[src/rtl/fetch_queue_if.sv]
// Handshake bundle between the fetch queue, instruction memory and the datapath.
// The master side is the fetch queue itself; the slave side is its environment.
interface fetch_queue_if;
    logic        redirectValid;
    logic [31:0] redirectPc;
    logic        memReq;
    logic [31:0] memAddr;
    logic        memAck;
    logic [31:0] memData;
    logic        instValid;
    logic [31:0] instPc;
    logic [31:0] instruction;
    logic        instReady;

    modport master (
        input  redirectValid, redirectPc, memAck, memData, instReady,
        output memReq, memAddr, instValid, instPc, instruction
    );

    modport slave (
        output redirectValid, redirectPc, memAck, memData, instReady,
        input  memReq, memAddr, instValid, instPc, instruction
    );
endinterface

[src/rtl/fetch_queue.sv]
// Instruction fetch queue: one outstanding memory request, a DEPTH-entry {pc, instruction}
// FIFO, and a DROP state that swallows the in-flight response after a redirect.
module fetch_queue #(
    parameter int unsigned DEPTH    = 4,
    parameter logic [31:0] RESET_PC = 32'h0000_0000
) (
    input  logic          clock,
    input  logic          reset,
    fetch_queue_if.master bus
);
    localparam int unsigned PW        = (DEPTH > 1) ? $clog2(DEPTH) : 1;
    localparam int unsigned CNT_W     = PW + 1;
    localparam logic [PW-1:0]    PTR_ONE   = PW'(1);
    localparam logic [CNT_W-1:0] DEPTH_CNT = CNT_W'(DEPTH);

    localparam logic [0:0] FETCH = 1'b0;
    localparam logic [0:0] DROP  = 1'b1;

    logic [0:0]       state_q, state_d;
    logic [CNT_W-1:0] count_q, count_d;
    logic [PW-1:0]    head_q, head_d;
    logic [PW-1:0]    tail_q, tail_d;
    logic [31:0]      fetch_pc_q, fetch_pc_d;
    logic [31:0]      mem_addr_q, mem_addr_d;
    logic             mem_req_q, mem_req_d;

    logic [31:0] pc_mem   [DEPTH];
    logic [31:0] inst_mem [DEPTH];

    logic        handshake;
    logic        hold;
    logic        push;
    logic        pop;
    logic [31:0] target;

    always_comb begin
        handshake = mem_req_q & bus.memAck;
        hold      = mem_req_q & ~bus.memAck;
        push      = (state_q == FETCH) & handshake & ~bus.redirectValid;
        pop       = (count_q != '0) & bus.instReady & ~bus.redirectValid;
        target    = bus.redirectPc & ~32'h3;

        head_d     = head_q;
        tail_d     = tail_q;
        count_d    = count_q;
        fetch_pc_d = fetch_pc_q;

        if (bus.redirectValid) begin
            head_d     = '0;
            tail_d     = '0;
            count_d    = '0;
            fetch_pc_d = target;
        end else begin
            if (push) begin
                tail_d     = tail_q + PTR_ONE;
                fetch_pc_d = mem_addr_q + 32'd4;
            end
            if (pop) begin
                head_d = head_q + PTR_ONE;
            end
            count_d = count_q + CNT_W'(push) - CNT_W'(pop);
        end

        // A redirect that lands while a request is still in flight must wait for that
        // response to drain; any completed or absent request frees us to fetch again.
        if (hold) begin
            state_d    = bus.redirectValid ? DROP : state_q;
            mem_req_d  = 1'b1;
            mem_addr_d = mem_addr_q;
        end else begin
            state_d    = FETCH;
            mem_req_d  = (count_d < DEPTH_CNT);
            mem_addr_d = fetch_pc_d;
        end
    end

    always_ff @(posedge clock) begin
        if (!reset) begin
            state_q    <= FETCH;
            count_q    <= '0;
            head_q     <= '0;
            tail_q     <= '0;
            fetch_pc_q <= RESET_PC;
            mem_addr_q <= RESET_PC;
            mem_req_q  <= 1'b0;
        end else begin
            state_q    <= state_d;
            count_q    <= count_d;
            head_q     <= head_d;
            tail_q     <= tail_d;
            fetch_pc_q <= fetch_pc_d;
            mem_addr_q <= mem_addr_d;
            mem_req_q  <= mem_req_d;
        end
    end

    always_ff @(posedge clock) begin
        if (reset && push) begin
            pc_mem[tail_q]   <= mem_addr_q;
            inst_mem[tail_q] <= bus.memData;
        end
    end

    assign bus.memReq      = mem_req_q;
    assign bus.memAddr     = mem_addr_q;
    assign bus.instValid   = (count_q != '0);
    assign bus.instPc      = (count_q != '0) ? pc_mem[head_q] : 32'h0;
    assign bus.instruction = (count_q != '0) ? inst_mem[head_q] : 32'h0;
endmodule

[src/flat_wrapper.sv]
// flat-port wrapper written by rule: the top's interface ports become plain ports
module fetch_queue_flat 
#(
    parameter int unsigned DEPTH    = 4,
    parameter logic [31:0] RESET_PC = 32'h0000_0000
)
  (clock, reset, bus_redirectValid, bus_redirectPc, bus_memAck, bus_memData, bus_instReady, bus_memReq, bus_memAddr, bus_instValid, bus_instPc, bus_instruction);
  fetch_queue_if bus_i ();
  input  logic clock;
  input  logic reset;
  input wire logic [$bits(bus_i.redirectValid)-1:0] bus_redirectValid;
  input wire logic [$bits(bus_i.redirectPc)-1:0] bus_redirectPc;
  input wire logic [$bits(bus_i.memAck)-1:0] bus_memAck;
  input wire logic [$bits(bus_i.memData)-1:0] bus_memData;
  input wire logic [$bits(bus_i.instReady)-1:0] bus_instReady;
  output wire logic [$bits(bus_i.memReq)-1:0] bus_memReq;
  output wire logic [$bits(bus_i.memAddr)-1:0] bus_memAddr;
  output wire logic [$bits(bus_i.instValid)-1:0] bus_instValid;
  output wire logic [$bits(bus_i.instPc)-1:0] bus_instPc;
  output wire logic [$bits(bus_i.instruction)-1:0] bus_instruction;
  assign bus_i.redirectValid = bus_redirectValid;
  assign bus_i.redirectPc = bus_redirectPc;
  assign bus_i.memAck = bus_memAck;
  assign bus_i.memData = bus_memData;
  assign bus_i.instReady = bus_instReady;
  assign bus_memReq = bus_i.memReq;
  assign bus_memAddr = bus_i.memAddr;
  assign bus_instValid = bus_i.instValid;
  assign bus_instPc = bus_i.instPc;
  assign bus_instruction = bus_i.instruction;
  fetch_queue #(.DEPTH(DEPTH), .RESET_PC(RESET_PC)) u_core (.clock(clock), .reset(reset), .bus(bus_i));
endmodule
[config.mk]
export PLATFORM = ihp-sg13g2
export DESIGN_NAME = fetch_queue_flat
export DESIGN_NICKNAME = d
export VERILOG_FILES = /design/src/rtl/fetch_queue_if.sv /design/src/rtl/fetch_queue.sv /design/src/flat_wrapper.sv
export SDC_FILE = /design/constraint.sdc
export NUM_CORES = 1
export LEC_CHECK = 0
export BUFFER_PORTS_ARGS = -buffer_cell sg13g2_buf_4
export CORE_AREA = 18 18 288 291
export CTS_BUF_LIST = sg13g2_buf_8
export CTS_CLUSTER_SIZE = 6
export DETAILED_ROUTE_END_ITERATION = 10
export DIE_AREA = 0 0 306 309
export PLACE_DENSITY = 0.61
export SETUP_SLACK_MARGIN = 0.15
export SLEW_MARGIN = 30
export SYNTH_ARGS = -nofsm -noshare
export SYNTH_HDL_FRONTEND = slang
export SYNTH_SLANG_ARGS = --single-unit
[constraint.sdc]
create_clock -name clock -period 1.7 [get_ports clock]
set_input_delay 0.17 -clock clock [delete_from_list [all_inputs] [get_ports clock]]
set_output_delay 0.17 -clock clock [all_outputs]
set_load 0.03 [all_outputs]
==> metrics, run 1 <==
Tmin final=1.45 ns; hold path startpoint=bus_memData[10]; Crit path required time=1.53 ns; GRT Resource Usage Total=7.82%; top cells by area, synth=dfrbpq_1 (56%), mux2_1 (16%), mux4_1 (8.4%), and2_1 (2.4%), o21ai_1 (2.1%); I/O pin total=167; Area growth syn-to-layout=25.0%; worst hold endpoint=u_core.inst_mem[3][10]; cell accounting for the most synthesized area=dfrbpq_1; pin count of the biggest net entering global routing=9; Starting Density=39.9%; final setup violation count=0; r2r startpoint=u_core.bus.memReq; GR Util Metal4=0.0227%; warning count from the yosys run=1; Clock Sinks=331; status=complete, no violations; highest clock rate=0.688 GHz; most common cell after layout, fill and taps aside=tiehi; area fraction of the dominant cell type after synthesis=56.2%; clk buf depth=3; R2R Path End=u_core.inst_mem[1][29]; post-DR vias/cell=5.54; CORE AREA=72400 um^2; setup TNS=0 ns; Non-Filler Instances=1880; Arr. time, crit path=1.28 ns; worst-margin pin slew=0.332 ns; wire length per cell=30.1 um; Final #Nets=1949; root buf cell=buf_8; cts hold-fix bufs=0; Total Wirelength=56.5 mm; Die Wd=306 um; grt Metal3 use=13.6%; R2R Setup Slk=0.31 ns; number of synthesized register bits=331; max cap viols=0; sequential fraction of the synthesis area=56.2%; GRT overflow=0; max-fanout violation count=0; GPL Wtd Cong=0.508; Metal2 GRT Util=18.1%; CP Launch Type=flop; RSZ-0062 raised after global routing=yes; worst clock skew=0.00995 ns; post-synthesis cell count=1251; Syn Area/Cell=23.1 um^2; global-route wire length before repair=85.8 mm; 1st-iter DRT viols=404; first-pass iteration count of the detailed router=4; hold path cells=2; Hold Fails Final Rpt=0; row count=71; dpl cells=1806; share of cells above drive strength 1=17.5%; fill count=3994; crit end category=primary output; clk slew on worst S/H paths=0.03 ns; htree depth=3; Tapcell Cnt=0; LEAKAGE=2.50 uW; initial antenna violation count=0; CTS tree=built; Place WS=0.113 ns; commonest non-fill, non-tap cells in the layout=tiehi (331), dfrbpq_1 (326), mux2_1 (261); TritonCTS Buffers=65; Max Slew Vio Count=0; Clock Latency Late Sink=0.31 ns; die height=309 um; die area=94600 um^2; post-DP HPWL=43.8 mm; HP Class=in -> reg; Post-Synthesis Cell Area=28900 um^2; Setup CP Type=reg -> out; gr busiest metal=Metal2; crit share post-route=85.5%; Distinct cells, synth=33; antenna cells=0; Peak VDD IR=16.0 mV; DRC Markers=0; Final ANT Viol Nets=0; PwrDens=485 nW/um^2; Overall Power=17500 uW; DR vias=10400; # port buffers=164; worst reg-to-reg path cell count=8; vias in the first global route=11800; worst-path fanout max=8; dominant synthesized flop cell=dfrbpq_1; Worst Setup Slack, final=0.247 ns; Worst slew margin=86.8%
## synth_stat cells, drive strengths merged, types with 7 or more instances
| master | count |
|---|---|
| dfrbpq | 331 |
| mux2 | 261 |
| buf | 123 |
| and2 | 77 |
| o21ai | 66 |
| nand2 | 65 |
| mux4 | 64 |
| a21oi | 42 |
| nor2 | 30 |
| nand3 | 22 |
| nand4 | 22 |
| inv | 20 |
| nand2b | 18 |
| xor2 | 16 |
| a22oi | 13 |
| nor2b | 13 |
| a21o | 12 |
| nor3 | 11 |
| xnor2 | 8 |
| or3 | 7 |
## how the worst max path moves through the flow
stage / to / slack [ns] / depth (start not counted)
floorplan: u_core.bus.memAddr[23] / 0.31 / 7
global placement: u_core.inst_mem[1][2] / 0.09 / 7
detailed placement: u_core.inst_mem[3][28] / 0.11 / 7
CTS: u_core.inst_mem[1][0] / 0.09 / 6
global route: bus_instruction[9] / 0.12 / 5
finish: bus_instPc[20] / 0.25 / 5
## logic make-up (layout without fill, tap and decap cells)
family,Yosys count,after routing,share of synthesized area [%]
other,1,331,0.0251
AO/OA/AOI/OAI,139,139,4.71
buffers and inverters,143,442,4.01
AND/OR/NAND/NOR,288,288,9.04
XOR/XNOR,24,24,1.21
multiplexers,325,325,24.8
flip-flops,331,331,56.2
## state kept, by name, summed over array words and instances, names as in the netlist, named ones only
name	count
u_core.bus.memReq	1
u_core.inst_mem	128
u_core.tail_q	2
u_core.head_q	2
u_core.state_q	1
u_core.count_q	3
u_core.fetch_pc_q	32
u_core.pc_mem	128
u_core.bus.memAddr	32
## worst max-delay path: stages (launching register included)
cell and delay (ns):
dfrbpq_1 0.19, buf_2 0.13, buf_4 0.19, mux4_1 0.28, and2_1 0.09, buf_4 0.09
## area by class of cell
cell class / instances / area (um^2) / area share (%)
clock inverters: 2 / 16.3 / 0.0453
clock buffers: 65 / 1530 / 4.25
inverters: 20 / 109 / 0.302
flip-flops and latches: 331 / 16200 / 45.0
multi-input cells: 776 / 11500 / 31.9
tie cells: 331 / 2400 / 6.66
repair buffers: 355 / 4280 / 11.9
## per-stage QoR
stage	util, %	hold slack [ns]	instance area, um^2
after floorplan	-	0.262	31300
after global placement	47.3	0.271	34300
after global routing	49.8	0.0100	36100
after CTS	49.6	0.0259	35900
final	49.8	0.0636	36100
after detailed placement	47.3	0.278	34300
## repair_timing
item / in CTS / in global routing
endpoints found under the setup margin: 112 / 263
setup buffers: 1 / 6
resized for setup: 21 / 27
pin swaps: 1 / 3
## per-layer routing
metal   share of wire [%]  routed length [um]  up-vias
Metal2                 53               29800     4638
Metal1                  -                   -     5721
Metal3                 47               26400       60
Metal5              0.050                  28        -
Metal4               0.61                 343        5
## report_power, final
group          internal [uW]  switching (uW)
clock network           2810            2070
logic                    704             602
registers              11100             168
Power figures use the tool's default switching activity.
==> inputs of run 2 (changes only) <==
- SETUP_SLACK_MARGIN: 0.15 -> 0.3
==> run 2 against run 1 <==
  * Global-route usage hardly changed
  * Non-clock buffer count is 31 higher
  * Count of clock-buffer cells in the layout stayed put
  * Combinational power is 3% higher
  * Clock power hardly changed
  * Largest power group unchanged
  * Die area stayed put
  * Via count is 1.8% higher
  * First-iteration DRC count is 4.7% higher
==> metrics, run 2 (synthesis results as in run 1) <==
Peak VDD IR=12.7 mV; GRT overflow=0; setup TNS=0 ns; Total Wirelength=57.1 mm; CP Launch Type=flop; final setup violation count=0; global-route wire length before repair=86.3 mm; Clock Sinks=331; most common cell after layout, fill and taps aside=tiehi; pin count of the biggest net entering global routing=9; wire length per cell=29.9 um; TritonCTS Buffers=65; Final ANT Viol Nets=0; Arr. time, crit path=1.21 ns; 1st-iter DRT viols=423; gr busiest metal=Metal2; die area=94600 um^2; HP Class=in -> reg; post-DP HPWL=43.8 mm; max cap viols=0; Crit path required time=1.53 ns; Overall Power=17500 uW; Metal2 GRT Util=18.3%; vias in the first global route=11900; PwrDens=467 nW/um^2; htree depth=3; Worst slew margin=89.4%; first-pass iteration count of the detailed router=4; CP max-delay cell=mux4_1; GRT Resource Usage Total=7.86%; CTS tree=built; Worst path max stage delay=0.29 ns; biggest registers after layout=u_core.inst_mem (128), u_core.pc_mem (128); clk slew on worst S/H paths=0.03 ns; Setup CP Type=reg -> out; Die Wd=306 um; die height=309 um; Area growth syn-to-layout=30.1%; post-DR vias/cell=5.55; CP delay by family, top=multiplexers; highest clock rate=0.726 GHz; CORE AREA=72400 um^2; DR vias=10600; grt Metal3 use=13.6%; crit-path cells=buf_16 > buf_1 > mux4_1 > and2_1 > buf_4; worst-path fanout max=8; share of cells above drive strength 1=19.8%; Tapcell Cnt=0; cts hold-fix bufs=0; Buf+Inv Stages, Crit Path=3; max-fanout violation count=0; row count=71; status=complete, no violations; initial antenna violation count=0; # port buffers=164; I/O pin total=167; DRC Markers=0; antenna cells=0; LEAKAGE=2.46 uW; worst clock skew=0.0117 ns; GR Util Metal4=0.0227%; RSZ-0062 raised after global routing=yes; Hold Fails Final Rpt=0; GPL Wtd Cong=0.508; crit share post-route=81.0%; root buf cell=buf_8; clk buf depth=3; Starting Density=39.9%; Final #Nets=1980; worst-margin pin slew=0.266 ns; commonest non-fill, non-tap cells in the layout=tiehi (331), dfrbpq_1 (317), mux2_1 (261); Tmin final=1.38 ns; Clock Latency Late Sink=0.31 ns; Max Slew Vio Count=0; crit end category=primary output
run 2: cell type report:
cell class	instances	area [um^2]
Clock buffer	65	1530
Clock inverter	2	16.3
Fill cell	3901	34800
Inverter	20	111
Multi-Input combinational cell	776	11600
Sequential cell	331	16200
Tie cell	331	2400
Timing Repair Buffer	386	5690
run 2: final timing paths:
kind                   startpoint  slack, ns  cells past startpoint                     end
max                          flop       0.32                      5          bus_instPc[18]
min reg2reg  u_core.pc_mem[3][14]       0.28                      2    u_core.pc_mem[3][14]
max reg2reg     u_core.bus.memReq       0.40                      7     u_core.pc_mem[0][5]
min               bus_memData[10]       0.06                      2  u_core.inst_mem[3][10]
run 2: power breakdown:
group,total [uW],switching [uW],internal [uW]
combinational,1350,608,741
clock,4880,2070,2810
sequential,11300,169,11100
run 2: timing repair:
action                                  4_1_cts  5_1_grt
resized for setup                           106       83
pin swaps                                     8       33
setup buffers                                13       25
endpoints found under the setup margin      311      230
run 2: worst reg2reg max path, delay by kind of cell, from the launching register on:
| kind | cells | stage delay [ns] |
|---|---|---|
| buf+inv | 3 | 0.40 |
| flops | 1 | 0.21 |
| mux | 1 | 0.20 |
| simple gates | 3 | 0.37 |
run 2: metrics by stage:
stage | area (um^2) | utilization (%) | worst slack (ns) | cells | hold WS, ns
final | 37600 | 51.9 | 0.323 | 1911 | 0.0621
after global routing | 37600 | 51.9 | 0.203 | 1911 | 0.00954
after CTS | 36700 | 50.7 | 0.249 | 1886 | 0.0259
after detailed placement | 34300 | 47.3 | 0.113 | 1806 | 0.278
after global placement | 34300 | 47.3 | 0.0924 | 1806 | 0.271
after floorplan | 31300 | - | 0.307 | 1581 | 0.262
run 2: layer usage:
metal	wire [um]	share of wire, %	vias to the layer above
Metal5	0	0	-
Metal4	684	1.2	0
Metal3	26500	46	82
Metal2	29900	52	4733
Metal1	-	-	5792
==> inputs of run 3 (changes only) <==
- PLACE_DENSITY: 0.61 -> 0.63
- clock period: 1.7 -> 1.2 ns (I/O delays scaled with it)
==> run 3 against run 2 <==
  * Total power up 46%
  * Final cell count increased by 8.8%
  * Worst hold slack got worse by 0.0065 ns
  * The run now ends with setup timing unresolved
==> metrics, run 3 (synthesis results as in run 1) <==
status=finished, violations left; failing checks=setup timing; Setup CP Type=reg -> out; Crit path required time=1.08 ns; Clock Latency Late Sink=0.32 ns; Starting Density=39.9%; CTS tree=built; Flop pwr share=62.4%; placed cell area=35700 um^2; initial antenna violation count=0; worst reg-to-reg path cell count=7; most common cell after layout, fill and taps aside=tiehi; Worst Setup Slack, final=-0.111 ns; 1st-iter DRT viols=555; Design Area, Final=42800 um^2; HP Class=in -> reg; vias in the first global route=12400; clk buf depth=3; Die Wd=306 um; Non-Filler Instances=2079; r2r startpoint=u_core.bus.memAddr[2]; die area=94600 um^2; Worst slew margin=91.3%; CORE AREA=72400 um^2; GRT overflow=0; post-DR vias/cell=5.60; htree depth=3; R2R Setup Slk=-0.08 ns; root buf cell=buf_8; Arr. time, crit path=1.19 ns; Overall Power=25700 uW; fill count=3461; Sw Share=16.9%; row count=71; die height=309 um; Clk pwr share=27.8%; crit end category=primary output; Final #Nets=2122; Area growth syn-to-layout=48.1%; I/O pin total=167; LEAKAGE=2.29 uW; R2R Path End=u_core.bus.memAddr[25]; CP Launch Type=flop; max cap viols=0; DRC Markers=0; global-route wire length before repair=92.6 mm; TritonCTS Buffers=65; worst hold endpoint=u_core.fetch_pc_q[3]; Sw Pwr=4340 uW; crit share post-route=109%; commonest non-fill, non-tap cells in the layout=tiehi (331), dfrbpq_1 (293), mux2_1 (261); Tapcell Cnt=0; clk slew on worst S/H paths=0.03 ns; combinational power share=9.8%; Hold Fails Final Rpt=0; share of cells above drive strength 1=28.8%; first-pass iteration count of the detailed router=4; GPL Wtd Cong=0.499; hold path startpoint=bus_redirectPc[3]; PwrDens=600 nW/um^2; GRT Resource Usage Total=8.40%; hold path cells=4; max-fanout violation count=0; highest clock rate=0.763 GHz; DR vias=11600; Final ANT Viol Nets=0; wire length per cell=29.7 um; antenna cells=0; Internal=21300 uW; RSZ-0062 raised after global routing=yes; worst-margin pin slew=0.219 ns; worst clock skew=0.0110 ns; final setup violation count=178; Max Slew Vio Count=0; dpl cells=1860; worst-path fanout max=6; post-DP HPWL=44.8 mm; # port buffers=164; Peak VDD IR=12.7 mV; Clock Sinks=331; setup TNS=-7.40 ns; biggest registers after layout=u_core.inst_mem (128), u_core.pc_mem (128); pin count of the biggest net entering global routing=9; Total Wirelength=61.7 mm; hold_ws=0.0556 ns; Tmin final=1.31 ns
run 3: cell count changes in the layout (fill, tap and decap cells not counted), sizes merged:
cell / previous run / this run
inv: 22 / 48
buf: 451 / 560
dlygate4sd3: 0 / 33
run 3: metal layers:
layer	track usage [%]	wire (um)	up-vias	share of wire [%]
Metal1	-	-	6130	-
Metal4	0.150	1250	2	2.0
Metal3	13.0	26000	182	42
Metal5	0	5	-	0.0081
Metal2	21.3	34400	5326	56
run 3: worst max-delay path: stages (launching register included):
cell	delay, ns
dfrbpq_2	0.23
buf_16	0.11
buf_8	0.09
mux4_1	0.23
and2_1	0.10
buf_4	0.10
run 3: what timing repair did:
item	CTS	global route
setup buffers	58	35
pin swaps	85	45
endpoints found under the hold margin	127	1
endpoints found under the setup margin	426	426
gates resized for setup	343	105
hold buffers	32	1
run 3: area by class of cell:
class | count | area [um^2] | share of cell area (%)
clock buffer | 65 | 1530 | 3.59
clock inverter | 28 | 158 | 0.369
inverter | 20 | 112 | 0.263
multi-input combinational | 776 | 11900 | 27.9
sequential | 331 | 16300 | 38.1
tie | 331 | 2400 | 5.62
timing repair buffer | 528 | 10400 | 24.2
run 3: power groups by stage:
stage	combinational, uW	clock, uW	sequential (uW)
after floorplan	1320	0	16100
after global placement	1930	0	16100
after detailed placement	1940	0	16100
after CTS	2340	7240	16000
after global routing	2710	7720	16100
final	2510	7150	16000
run 3: how the worst max path moves through the flow:
stage | endpoint | slack [ns] | cells past startpoint | start
final | bus_instruction[16] | -0.11 | 5 | flop
after global routing | bus_instPc[1] | -0.24 | 5 | flop
after CTS | bus_instPc[15] | -0.17 | 5 | flop
after detailed placement | u_core.inst_mem[3][28] | -0.14 | 7 | bus_redirectValid
after global placement | u_core.inst_mem[3][27] | -0.11 | 7 | bus_redirectValid
after floorplan | u_core.bus.memAddr[23] | -0.08 | 7 | u_core.bus.memAddr[12]
run 3: through the flow:
stage / worst slack, ns / util, %
after floorplan: -0.0833 / -
after global placement: -0.113 / 49.3
after detailed placement: -0.140 / 49.3
after CTS: -0.171 / 57.3
after global routing: -0.244 / 59.1
final: -0.111 / 59.1
